[src/rtl/fu_writeback_arbiter.sv]
// Write-back arbiter: shares the CDB and the ROB write port among NUM_FU functional units.
// Each channel has its own round-robin grant, and the winner's payload is registered for broadcast.
module fu_writeback_arbiter #(
  parameter int NUM_FU = 4,
  parameter int ID_W   = 4,
  parameter int DATA_W = 8
) (
  input  logic                               clk,
  input  logic                               rst,
  input  logic                               flush,

  input  logic [NUM_FU-1:0]                  fu_cdb_req,
  input  logic [NUM_FU-1:0][ID_W-1:0]        fu_cdb_id,
  input  logic [NUM_FU-1:0][DATA_W-1:0]      fu_cdb_val,
  output logic [NUM_FU-1:0]                  fu_cdb_grant,
  output logic                               cdb_valid,
  output logic [ID_W-1:0]                    cdb_id,
  output logic [DATA_W-1:0]                  cdb_val,

  input  logic [NUM_FU-1:0]                  fu_rob_req,
  input  logic [NUM_FU-1:0][ID_W-1:0]        fu_rob_robid,
  input  logic [NUM_FU-1:0][DATA_W-1:0]      fu_rob_flags,
  input  logic [NUM_FU-1:0][DATA_W-1:0]      fu_rob_wbs,
  input  logic [NUM_FU-1:0][DATA_W-1:0]      fu_rob_value,
  input  logic                               rob_ready,
  output logic [NUM_FU-1:0]                  fu_rob_grant,
  output logic                               rob_valid,
  output logic [ID_W-1:0]                    rob_robid,
  output logic [DATA_W-1:0]                  rob_flags,
  output logic [DATA_W-1:0]                  rob_wbs,
  output logic [DATA_W-1:0]                  rob_value
);

  localparam int IDX_W = (NUM_FU > 1) ? $clog2(NUM_FU) : 1;
  localparam logic [IDX_W-1:0] LAST_RST = IDX_W'(NUM_FU - 1);

  // Returns {hit, index}. The scan runs from lowest to highest priority, so the final
  // hit is the requester closest after 'last'.
  function automatic logic [IDX_W:0] rr_pick(input logic [NUM_FU-1:0] req,
                                             input logic [IDX_W-1:0]  last);
    logic [IDX_W:0]   res;
    logic [IDX_W-1:0] pos;
    res = '0;
    for (int k = NUM_FU; k >= 1; k--) begin
      pos = IDX_W'((int'(last) + k) % NUM_FU);
      if (req[pos]) res = {1'b1, pos};
    end
    return res;
  endfunction

  logic [IDX_W-1:0] cdb_last;
  logic [IDX_W:0]   cdb_pick;
  logic [IDX_W-1:0] cdb_win;
  logic             cdb_fire;

  logic [IDX_W-1:0] rob_last;
  logic [IDX_W:0]   rob_pick;
  logic [IDX_W-1:0] rob_win;
  logic             rob_fire;

  assign cdb_pick = rr_pick(fu_cdb_req, cdb_last);
  assign cdb_win  = cdb_pick[IDX_W-1:0];
  assign cdb_fire = cdb_pick[IDX_W] && !flush && !rst;

  assign rob_pick = rr_pick(fu_rob_req, rob_last);
  assign rob_win  = rob_pick[IDX_W-1:0];
  assign rob_fire = rob_pick[IDX_W] && rob_ready && !flush && !rst;

  assign fu_cdb_grant = cdb_fire ? (NUM_FU'(1) << cdb_win) : '0;
  assign fu_rob_grant = rob_fire ? (NUM_FU'(1) << rob_win) : '0;

  // The payload registers keep their last value when nothing wins, so only valid toggles.
  always_ff @(posedge clk or posedge rst) begin
    if (rst) begin
      cdb_last  <= LAST_RST;
      cdb_valid <= 1'b0;
      cdb_id    <= '0;
      cdb_val   <= '0;
    end else begin
      cdb_valid <= cdb_fire;
      if (cdb_fire) begin
        cdb_last <= cdb_win;
        cdb_id   <= fu_cdb_id[cdb_win];
        cdb_val  <= fu_cdb_val[cdb_win];
      end
    end
  end

  always_ff @(posedge clk or posedge rst) begin
    if (rst) begin
      rob_last  <= LAST_RST;
      rob_valid <= 1'b0;
      rob_robid <= '0;
      rob_flags <= '0;
      rob_wbs   <= '0;
      rob_value <= '0;
    end else begin
      rob_valid <= rob_fire;
      if (rob_fire) begin
        rob_last  <= rob_win;
        rob_robid <= fu_rob_robid[rob_win];
        rob_flags <= fu_rob_flags[rob_win];
        rob_wbs   <= fu_rob_wbs[rob_win];
        rob_value <= fu_rob_value[rob_win];
      end
    end
  end

endmodule

[config.mk]
export PLATFORM = ihp-sg13g2
export DESIGN_NAME = fu_writeback_arbiter
export DESIGN_NICKNAME = d
export VERILOG_FILES = /design/src/rtl/fu_writeback_arbiter.sv
export SDC_FILE = /design/constraint.sdc
export NUM_CORES = 1
export LEC_CHECK = 0
export ABC_AREA = 1
export BUFFER_PORTS_ARGS = -buffer_cell sg13g2_buf_2
export CAP_MARGIN = 25
export CELL_PAD_IN_SITES_DETAIL_PLACEMENT = 0
export CELL_PAD_IN_SITES_GLOBAL_PLACEMENT = 1
export CORE_AREA = 22 22 172 175
export CTS_CLUSTER_SIZE = 7
export DETAILED_ROUTE_END_ITERATION = 7
export DIE_AREA = 0 0 194 197
export PLACE_DENSITY_LB_ADDON = 0.1
export RECOVER_POWER = 25
export SLEW_MARGIN = 20
export SYNTH_ARGS = -nofsm -noshare
export SYNTH_HDL_FRONTEND = slang
export SYNTH_SLANG_ARGS = --single-unit
export TNS_END_PERCENT = 5
[constraint.sdc]
create_clock -name clk -period 1.81 [get_ports clk]
set_input_delay 0.181 -clock clk [delete_from_list [all_inputs] [get_ports clk]]
set_output_delay 0.181 -clock clk [all_outputs]
set_load 0.05 [all_outputs]
# Yosys cells after proc, flatten, opt, wreduce, memory -nomap -nowiden
# Index checks and enable logic that the tools add are counted.
[classes]
order_cmp = 10
n_shift = 2
reduce_logical = 7
muxes = 38
addsub = 8
[ops]
columns = ["cell", "n"]
rows = [
  ["$bmux W8 S2", 4],
  ["$mux W8", 4],
  ["$lt A2 B3 Y1 const B", 10],
  ["$mux W3", 8],
  ["$bmux W1 S2", 8],
  ["$bmux W4 S2", 2],
  ["$mux W4", 4],
  ["$add A2 B1 Y2 const B", 4],
  ["$add A2 B2 Y2 const B", 4],
  ["$mux W1", 8],
  ["$shl A1 B2 Y4 const A", 2],
  ["$logic_and A1 B1 Y1", 5],
  ["$logic_not A1 Y1", 2],
]
[word_totals]
output_inout_bits = 50
ff_bits = 46
inputBits = 172

# Logic depth before layout (Yosys ltp)
# Gate-level depths: netlist (run 1).
[logic_depth]
ltp_word = 11
depth_mapped = 17

# Worst setup path before layout (run 1)
# Ideal clock, no wire load.
[synth_timing]
path_kind = "input port to output port"
from = "in rst"
to = "out fu_cdb_grant[2]"
t_required_ns = 1.629
t_arrival_ns = 1.981
path_stages = 7
path_slack_ns = -0.352
path_cell_list = "inv_1 -> nand2b_1 -> a21oi_1 -> buf_2 -> inv_1 -> buf_4 -> nor3_1"
[synth_between]
elab_chain_cells = 3
[synth_rtl]
columns = ["item", "line_no", "rtl"]
rows = [
  ["start: declaration", "9", "input logic rst,"],
  ["$logic_not A1 Y1 (no line)", "n/a", ""],
  ["$logic_and A1 B1 Y1", "63", "assign cdb_fire = cdb_pick[IDX_W] && !flush && !rst;"],
  ["$mux W4", "69", "assign fu_cdb_grant = cdb_fire ? (NUM_FU'(1) << cdb_win) : '0;"],
  ["end: declaration", "15", "output logic [NUM_FU-1:0] fu_cdb_grant,"],
]
# Every way passes these cells.

# Final worst setup path (run 1)
[layout_timing]
from = "reg rob_last[0]"
to = "out fu_rob_grant[3]"
[layout_between]
elab_chain_cells = 11
[layout_rtl]
columns = ["item", "line_no", "rtl"]
rows = [
  ["start: declaration", "56", "logic [IDX_W-1:0] rob_last;"],
  ["start signal: assignment", "100", "rob_last <= rob_win;"],
  ["$add A2 B1 Y2", "45", "pos = IDX_W'((int'(last) + k) % NUM_FU);"],
  ["$bmux W1 S2", "46", "if (req[pos]) res = {1'b1, pos};"],
  ["$mux W1 (implied by the code)", "46", ""],
  ["$mux W3 (3 in series)", "46", ""],
  ["$mux W3 (*)", "46", ""],
  ["$logic_and A1 B1 Y1 (3 in series)", "67", "assign rob_fire = rob_pick[IDX_W] && rob_ready && !flush && !rst;"],
  ["$mux W4 (*)", "70", "assign fu_rob_grant = rob_fire ? (NUM_FU'(1) << rob_win) : '0;"],
  ["end: declaration", "26", "output logic [NUM_FU-1:0] fu_rob_grant,"],
]
# Every way passes the cells marked *; elsewhere a longest branch is shown, timed or not. The select of a mux whose other input is x is not followed.

==> impl_metrics.toml, run 1 <==
[cts]
path_clk_slew_ns = 0.03
clock-sinks = 46
cts-root-buf = "buf_8"
clockBufferDepth = 2
cts_setup_buffers = 0
cts_resized = 0
hold_buffers = 0
cts_max_level = 3
cts_tree = "built"
clk_latency_ns = 0.18
cts_buffers = 9

[timing]
drv_fanout = 0
period_needed_ns = 1.66
worst-slew-pin-transition_ns = 0.287
finalCritPeriodShare_pct = 91.8
finalSetupViolCount = 0
slew_headroom_pct = 88.6
slew_violations = 0
hold_viol = 0
skew_ns = 0.00269
finalSetupTns_ns = 0
clock.fmax_mhz = 602
rsz0062_at_grt = "yes"

[critical_path]
crit_slowest_cell = "dfrbpq_2"
crit_path_end_kind = "output pin"
max_stage_delay_ns = 0.26
required_ns = 1.63
crit_chain = "inv_8, nor2_1, nor2_2, nand2_1, inv_1, nor2_2, nand2_2, nand2_2, nand2_2, nand2_2, nand2_2, nor2_1, buf_4"
crit_path_start_kind = "flip-flop"
crit_arrival_ns = 1.48
critPathKind = "reg -> out"
crit_buf_inv = 3
cp_max_fo = 8
critical_path.top_delay_family = "simple AND/OR/NAND/NOR gates"
critical_path.most_common_cell = "nand2_2"

[detailed_routing]
drc_errors = 0
initialDrtViolationCount = 297
wl_per_cell_um = 28.9
routed_via_density = 5.41
ant_nets = 0
drt_first_pass_iters = 4
vias = 4395
drt-total-wl_um = 23500

[placed_design]
hpwl_um = 20500
gp_congestion = 0.622
place.port_buffers = 221

[synthesis]
synth-seq-cells = 46
synth.net_count = 726
syn_area_um2 = 7070
syn_inst = 554
avgSynthCellArea_um2 = 12.8
ys_seq_area_share_pct = 31.9
synth.distinct_cells = 29
ys.warnings.count = 1

[grt]
grt_max_degree = 9
grt_pass1_vias = 4554
grt_pass1_wl_um = 33300
antenna_found_initial = 0
grt_util_all_layers_pct = 7.96
grt_overflow = 0

[floorplan]
chipWidth_um = 194
tap_cells = 0
design.die.area_um2 = 38200
die_h_um = 197
ios = 222
core_area_um2 = 22600
start_util_pct = 31.2
row_count = 40

[cells_and_area]
fill_cells = 1582
antenna_cells = 0
drive_gt1_share_pct = 34.1
final_cell_mix = "buf_2, nand3_1, nor2_1"
final_common_cell = "buf_2"
fin_nets = 984
syn_to_final_growth_pct = 29.6
multi_input_area_um2 = 3940
seq_area_um2 = 2260

[min_path]
min_path_type = "in -> reg"

[run]
drv_cap = 0

[status]
status = "completed"
[area by class of cell]
class	instances	area share, %
multi-input combinational	435	43.0
timing repair buffer	289	28.0
sequential	46	24.6
clock buffer	9	2.32
inverter	31	1.98
clock inverter	2	0.119
[sequential cells by signal, indices dropped and copies added (netlist names)]
name	flops
rob_value	8
rob_valid	1
rob_last	2
cdb_valid	1
rob_robid	4
rob_flags	8
cdb_last	2
cdb_val	8
rob_wbs	8
cdb_id	4
[path summary, 6_finish.rpt]
path	start	endpoint	slack (ns)	depth (start not counted)
hold / removal	rob_ready	rob_valid	0.20	3
setup / recovery	rob_last[0]	fu_rob_grant[3]	0.15	13
setup reg to reg	rob_last[0]	rob_value[4]	0.17	16
hold reg to reg	cdb_val[5]	cdb_val[5]	0.31	2
max in group asynchronous	rst	rob_flags[4]	0.65	5
min in group asynchronous	rst	cdb_val[3]	0.34	2
[stage by stage]
step / utilization [%] / cell area (um^2) / cells / worst slack (ns) / hold WS (ns)
2_1_floorplan: - / 7070 / 554 / 0.0480 / 0.322
3_5_place_dp: 39.4 / 8920 / 801 / 0.0819 / 0.303
4_1_cts: 40.4 / 9140 / 812 / 0.00164 / 0.186
3_3_place_gp: 39.4 / 8920 / 801 / 0.107 / 0.299
5_1_grt: 40.5 / 9160 / 812 / -0.0161 / 0.218
6_report: 40.5 / 9160 / 812 / 0.148 / 0.203
[worst reg2reg max path, stage by stage (launching register included)]
cell	delay [ns]
dfrbpq_2	0.26
inv_8	0.04
nor2_1	0.08
nor2_2	0.06
nand2_1	0.05
inv_1	0.04
nor2_2	0.07
nand2_2	0.05
nand2_2	0.03
nand2_2	0.11
nand2_2	0.09
buf_1	0.18
buf_1	0.19
nand3_1	0.10
nand3_1	0.06
nor2b_1	0.04
nor2b_1	0.05
[synthesized netlist by cell type]
cell,instances,area share [%]
and2_2,1,0.15
nor2b_1,52,6.7
nand2_2,19,2.9
xnor2_1,2,0.41
inv_8,1,0.26
buf_1,7,0.72
nor2_2,7,1.1
nand2_1,53,5.4
buf_2,5,0.64
nor2_1,73,7.5
nor3_2,2,0.46
nor2b_2,8,1.4
a21oi_2,3,0.62
o21ai_1,21,2.7
nor3_1,3,0.38
buf_4,14,2.9
buf_16,1,0.64
nand2b_1,33,4.2
nand2b_2,1,0.21
nor4_1,1,0.15
nand4_1,46,7.1
a21oi_1,18,2.3
a21o_1,1,0.18
and2_1,4,0.51
dfrbpq_1,46,32
buf_8,15,5.0
xor2_1,1,0.21
nand3_1,86,11
inv_1,30,2.3
[routing by layer]
layer,track usage (%),vias up,wire length [um]
Metal4,0,0,484
Metal1,-,2391,-
Metal3,12.9,75,10600
Metal5,0,-,0
Metal2,19.6,1929,12400
[kinds of logic (layout without fill, tap and decap cells)]
kind of cell,after synthesis,after routing,synth area share (%)
AO/OA/AOI/OAI,43,43,5.80
XOR/XNOR,3,3,0.616
buffers and inverters,73,331,12.4
flip-flops,46,46,31.9
AND/OR/NAND/NOR,389,389,49.3
Power of run 1 is not shown: default switching activity piles up to over one toggle a cycle in this logic, so the estimate is an artifact.
==> run 2: changes to the inputs <==
==> constraint.sdc (replaced) <==
create_clock -name clk -period 1.81 [get_ports clk]
set_input_delay 0.181 -clock clk [delete_from_list [all_inputs] [get_ports clk]]
set_output_delay 0.181 -clock clk [all_outputs]
set_load 0.01 [all_outputs]
==> run 2 against run 1 <==
- cell area increased by 0.87%
- sequential cell count unchanged
- non-clock buffer count increased by 12
- maximum frequency decreased by 3.0%
- sequential share of layout area decreased by 0.25 points
- setup slack got worse by 0.051 ns
==> impl_metrics.toml, run 2 (synthesis results as in run 1) <==
[cells_and_area]
final_cell_mix = "buf_2, nand3_1, buf_1"
fin_nets = 996
antenna_cells = 0
drive_gt1_share_pct = 33.4
final_common_cell = "buf_2"
stdcell_area_um2 = 9240
fin_cells = 824
syn_to_final_growth_pct = 30.7

[floorplan]
row_count = 40
chipWidth_um = 194
tap_cells = 0
start_util_pct = 31.2
ios = 222
die_h_um = 197
design.die.area_um2 = 38200
core_area_um2 = 22600

[critical_path]
cp_max_fo = 8
r2r_end = "rob_value[6]"
required_ns = 1.63
r2r_start = "rob_last[0]"
crit_path_end_kind = "output pin"
critPathKind = "reg -> out"
cp-startpoint = "rob_last[0]"
crit_path_start_kind = "flip-flop"
crit_path_end = "fu_rob_grant[0]"
ff2ff_path_depth = 15
crit_arrival_ns = 1.53
r2r_slack_ns = 0.11

[detailed_routing]
vias = 4634
initialDrtViolationCount = 286
drt_first_pass_iters = 4
drt-total-wl_um = 24100
drc_errors = 0
routed_via_density = 5.62
wl_per_cell_um = 29.2
ant_nets = 0

[placed_design]
post_dp_cell_area_um2 = 8940
dp_cells = 804
hpwl_um = 21000
place.port_buffers = 221
gp_congestion = 0.617

[timing]
hold_viol = 0
finalCritPeriodShare_pct = 94.7
slew_violations = 0
finalSetupViolCount = 0
finalSetupTns_ns = 0
drv_fanout = 0
slew_headroom_pct = 89.1
clock.fmax_mhz = 584
worst-slew-pin-transition_ns = 0.273
whs_ns = 0.217
period_needed_ns = 1.71
skew_ns = 0.00212
rsz0062_at_grt = "no"

[cts]
clock-sinks = 46
clockBufferDepth = 2
cts_tree = "built"
clk_latency_ns = 0.17
cts-root-buf = "buf_8"
path_clk_slew_ns = 0.03
cts_max_level = 3
cts_buffers = 9

[grt]
grt_overflow = 0
antenna_found_initial = 0
grt_pass1_vias = 4737
grt_util_all_layers_pct = 8.22
grt_pass1_wl_um = 34500
grt_max_degree = 9

[min_path]
min_path_type = "in -> reg"

[status]
status = "completed"

[run]
drv_cap = 0
## run 2: layout make-up
cell class                      instances  area [um^2]
Inverter                               31          181
Fill cell                            1570        13400
Multi-Input combinational cell        435         3950
Timing Repair Buffer                  301         2640
Sequential cell                        46         2250
Clock inverter                          2         10.9
Clock buffer                            9          212
## run 2: worst min path at each step
stage / startpoint / end / slack [ns] / depth (start not counted)
after floorplan: cdb_id[0] / cdb_id[0] / 0.31 / 2
after global placement: rob_last[0] / rob_last[0] / 0.30 / 2
after detailed placement: rob_last[0] / rob_last[0] / 0.30 / 2
after CTS: rob_ready / rob_valid / 0.20 / 3
after global routing: rob_ready / rob_valid / 0.22 / 3
final: rob_ready / rob_valid / 0.22 / 3
## run 2: metal layers
metal   wire length [um]  vias up  GRT usage [%]
Metal1                 -     2415              -
Metal2             12700     2104           20.5
Metal3             10700      115           13.0
Metal4               669        0          0.139
Metal5                 0        -              0
## run 2: repair_timing
item	in CTS	in global routing
gates cloned	0	0
endpoints found under the setup margin	1	33
hold buffers	0	0
hold endpoints to repair	0	0
pin swaps	0	1
setup buffers	0	9
gates resized for setup	1	14
## run 2: stage by stage
stage | setup slack (ns) | utilization (%)
6_report | 0.0968 | 40.8
5_1_grt | 0.00177 | 40.8
4_1_cts | 0.0238 | 40.5
3_5_place_dp | 0.0550 | 39.5
3_3_place_gp | 0.147 | 39.5
2_1_floorplan | 0.387 | -
## run 2: worst max-delay path, cell delays in order (launching register included)
cell and delay (ns):
dfrbpq_1 0.18, buf_4 0.13, nor2_1 0.07, nor2_2 0.10
nand2_1 0.11, a21oi_1 0.14, nand2b_2 0.18, buf_1 0.16
nand2_1 0.09, nor2_1 0.09, buf_2 0.11
Power of run 2 is left out for the same reason.
==> run 3: changes to the inputs <==
--- a/config.mk
+++ b/config.mk
@@ -5,15 +5,14 @@
 export SDC_FILE = /design/constraint.sdc
 export NUM_CORES = 1
 export LEC_CHECK = 0
-export ABC_AREA = 1
 export BUFFER_PORTS_ARGS = -buffer_cell sg13g2_buf_2
 export CAP_MARGIN = 25
 export CELL_PAD_IN_SITES_DETAIL_PLACEMENT = 0
 export CELL_PAD_IN_SITES_GLOBAL_PLACEMENT = 1
-export CORE_AREA = 22 22 172 175
+export CORE_AREA = 22 22 160 163
 export CTS_CLUSTER_SIZE = 7
 export DETAILED_ROUTE_END_ITERATION = 7
-export DIE_AREA = 0 0 194 197
+export DIE_AREA = 0 0 182 185
 export PLACE_DENSITY_LB_ADDON = 0.1
 export RECOVER_POWER = 25
 export SLEW_MARGIN = 20
==> run 3 against run 2 <==
- cell area fell by 15%
- maximum frequency is 7.9% higher
- sequential cell count unchanged
- sequential share of layout area grew 4.2 points
- critical path depth decreased by 2
- utilization grew 0.12 points
- first-iteration DRC count fell by 53%
- setup slack improved by 0.12 ns
- cell count fell by 30%
==> impl_metrics.toml, run 3 <==
[status]
status = "completed"

[timing]
finalSetupViolCount = 0
finalSetupTns_ns = 0
clock.fmax_mhz = 630
hold_viol = 0
worst-slew-pin-transition_ns = 0.359
finalCritPeriodShare_pct = 87.7
skew_ns = 0.000692
period_needed_ns = 1.59
slew_headroom_pct = 85.7
drv_fanout = 0
slew_violations = 0
layout_setup_ws_ns = 0.222
rsz0062_at_grt = "no"

[floorplan]
tap_cells = 0
start_util_pct = 28.9
row_count = 37
die_h_um = 185
core_area_um2 = 19300
chipWidth_um = 182
design.die.area_um2 = 33700
ios = 222

[synthesis]
ys_seq_area_share_pct = 40.4
synth-seq-cells = 46
yosysTopAreaCell = "dfrbpq_1"
ys.flop_type = "dfrbpq_1"
yosysMostFrequentCell = "dfrbpq_1"
synth.distinct_cells = 30
netlist_top_cells_area = "dfrbpq_1, mux2_1, a221oi_1"
synth_top_cell_area_share_pct = 40.4
synth.net_count = 497
syn_inst = 325
avgSynthCellArea_um2 = 17.2
syn_area_um2 = 5580
synth_commonest_cells = "dfrbpq_1, mux2_1, a221oi_1"
ys.warnings.count = 1

[grt]
grtUsagemetal4_pct = 0.0957
grt_pass1_vias = 3712
grt_util_all_layers_pct = 7.41
antenna_found_initial = 0
grt_use_metal2_pct = 18.3
grt_max_degree = 9
top_usage_layer = "Metal2"
grt_pass1_wl_um = 27400
metal3_usage_pct = 12.1
grt_overflow = 0

[run]
drv_cap = 0

[detailed_routing]
drt-total-wl_um = 18800
vias = 3297
wl_per_cell_um = 32.4
drc_errors = 0
routed_via_density = 5.68
drt_first_pass_iters = 4
ant_nets = 0
initialDrtViolationCount = 135

[cells_and_area]
antenna_cells = 0
fin_nets = 752
final_cell_mix = "buf_2, buf_1, dfrbpq_1"
final_common_cell = "buf_2"
final_util_pct = 40.9
fill_cells = 1244
stdcell_area_um2 = 7890
drive_gt1_share_pct = 39.0
fin_cells = 580
syn_to_final_growth_pct = 41.4

[critical_path]
max_stage_delay_ns = 0.25
crit_chain = "or2_1, o21ai_1, a221oi_1, buf_1, buf_2, buf_1, nor3_1, buf_2"
crit_arrival_ns = 1.41
crit_slowest_cell = "dfrbpq_1"
critPathKind = "reg -> out"
crit_path_end_kind = "output pin"
required_ns = 1.63
cp_max_fo = 8
crit_path_start_kind = "flip-flop"

[placed_design]
hpwl_um = 16100
dp_cells = 569
post_dp_cell_area_um2 = 7700
gp_congestion = 0.601
dpl_worst_slack_ns = 0.101
place.port_buffers = 221

[cts]
cts_setup_buffers = 0
clock-sinks = 46
cts_tree = "built"
cts_max_level = 3
cts-root-buf = "buf_8"
clk_latency_ns = 0.17
clockBufferDepth = 2
path_clk_slew_ns = 0.03
cts_buffers = 9

[pwr]
power.leakage_nw = 755
p_per_area_nw_per_um2 = 465
irDropWorstVdd_mv = 9.87

[min_path]
min_path_type = "in -> reg"
[run 3: cell count changes in the layout (fill, tap and decap cells not counted), sizes merged, moves of 28 or more]
cell	change
a221oi	+30
nor2	-56
buf	-30
nand4	-44
mux2	+41
nand2	-49
nand3	-81
nand2b	-28
nor2b	-42
[run 3: worst max-delay path: cells and delay by family (launching register included)]
family                 cells  cell delay [ns]
buffers and inverters      4             0.61
DFF                        1             0.25
and+or+nand+nor            2             0.17
AOI/OAI and AO/OA          2             0.20
[run 3: timing repair]
action	in CTS	in global routing
hold endpoints to repair	0	0
resized for setup	0	1
hold buffers	0	0
setup endpoints to repair	0	1
[run 3: kinds of logic (layout without fill, tap and decap cells)]
logic type / after synthesis / in the layout / synth area share, %
buf+inv: 48 / 303 / 7.39
mux: 51 / 51 / 20.2
compound gates: 82 / 82 / 16.8
simple gates: 98 / 98 / 15.2
flops: 46 / 46 / 40.4
[run 3: power breakdown]
part           internal (mW)  switching (mW)
Combinational          0.642           0.570
Clock                  0.369           0.262
Sequential              1.72           0.103
Total                   2.73           0.935
[run 3: cell type report]
type,count,area (um^2),area share (%)
Sequential cell,46,2250,28.6
Clock inverter,2,10.9,0.138
Inverter,21,114,1.45
Timing Repair Buffer,271,2380,30.2
Multi-Input combinational cell,231,2910,36.9
Clock buffer,9,212,2.69
[run 3: through the flow]
step                power (mW)  hold WS [ns]
finish                    3.67         0.229
global route              3.88         0.227
CTS                       3.75         0.212
detailed placement        3.10         0.290
global placement          3.09         0.285
floorplan                 2.59         0.292
[run 3: worst paths after layout]
check | start | endpoint | slack, ns | cells after the start
max in group asynchronous | rst | rob_robid[1] | 0.88 | 4
min reg2reg | rob_wbs[6] | rob_wbs[6] | 0.30 | 2
min | fu_cdb_val[9] | cdb_val[1] | 0.23 | 3
max | rob_last[0] | fu_rob_grant[1] | 0.22 | 8
max reg2reg | rob_last[1] | rob_value[3] | 0.25 | 7
min in group asynchronous | rst | cdb_val[0] | 0.35 | 2
[run 3: per-layer routing]
layer | part of all wire [%] | up-vias | wire (um)
Metal5 | 0 | - | 0
Metal4 | 1.0 | 0 | 191
Metal3 | 46 | 37 | 8590
Metal2 | 53 | 1509 | 10000
Metal1 | - | 1751 | -
Power figures use the tool's default switching activity.
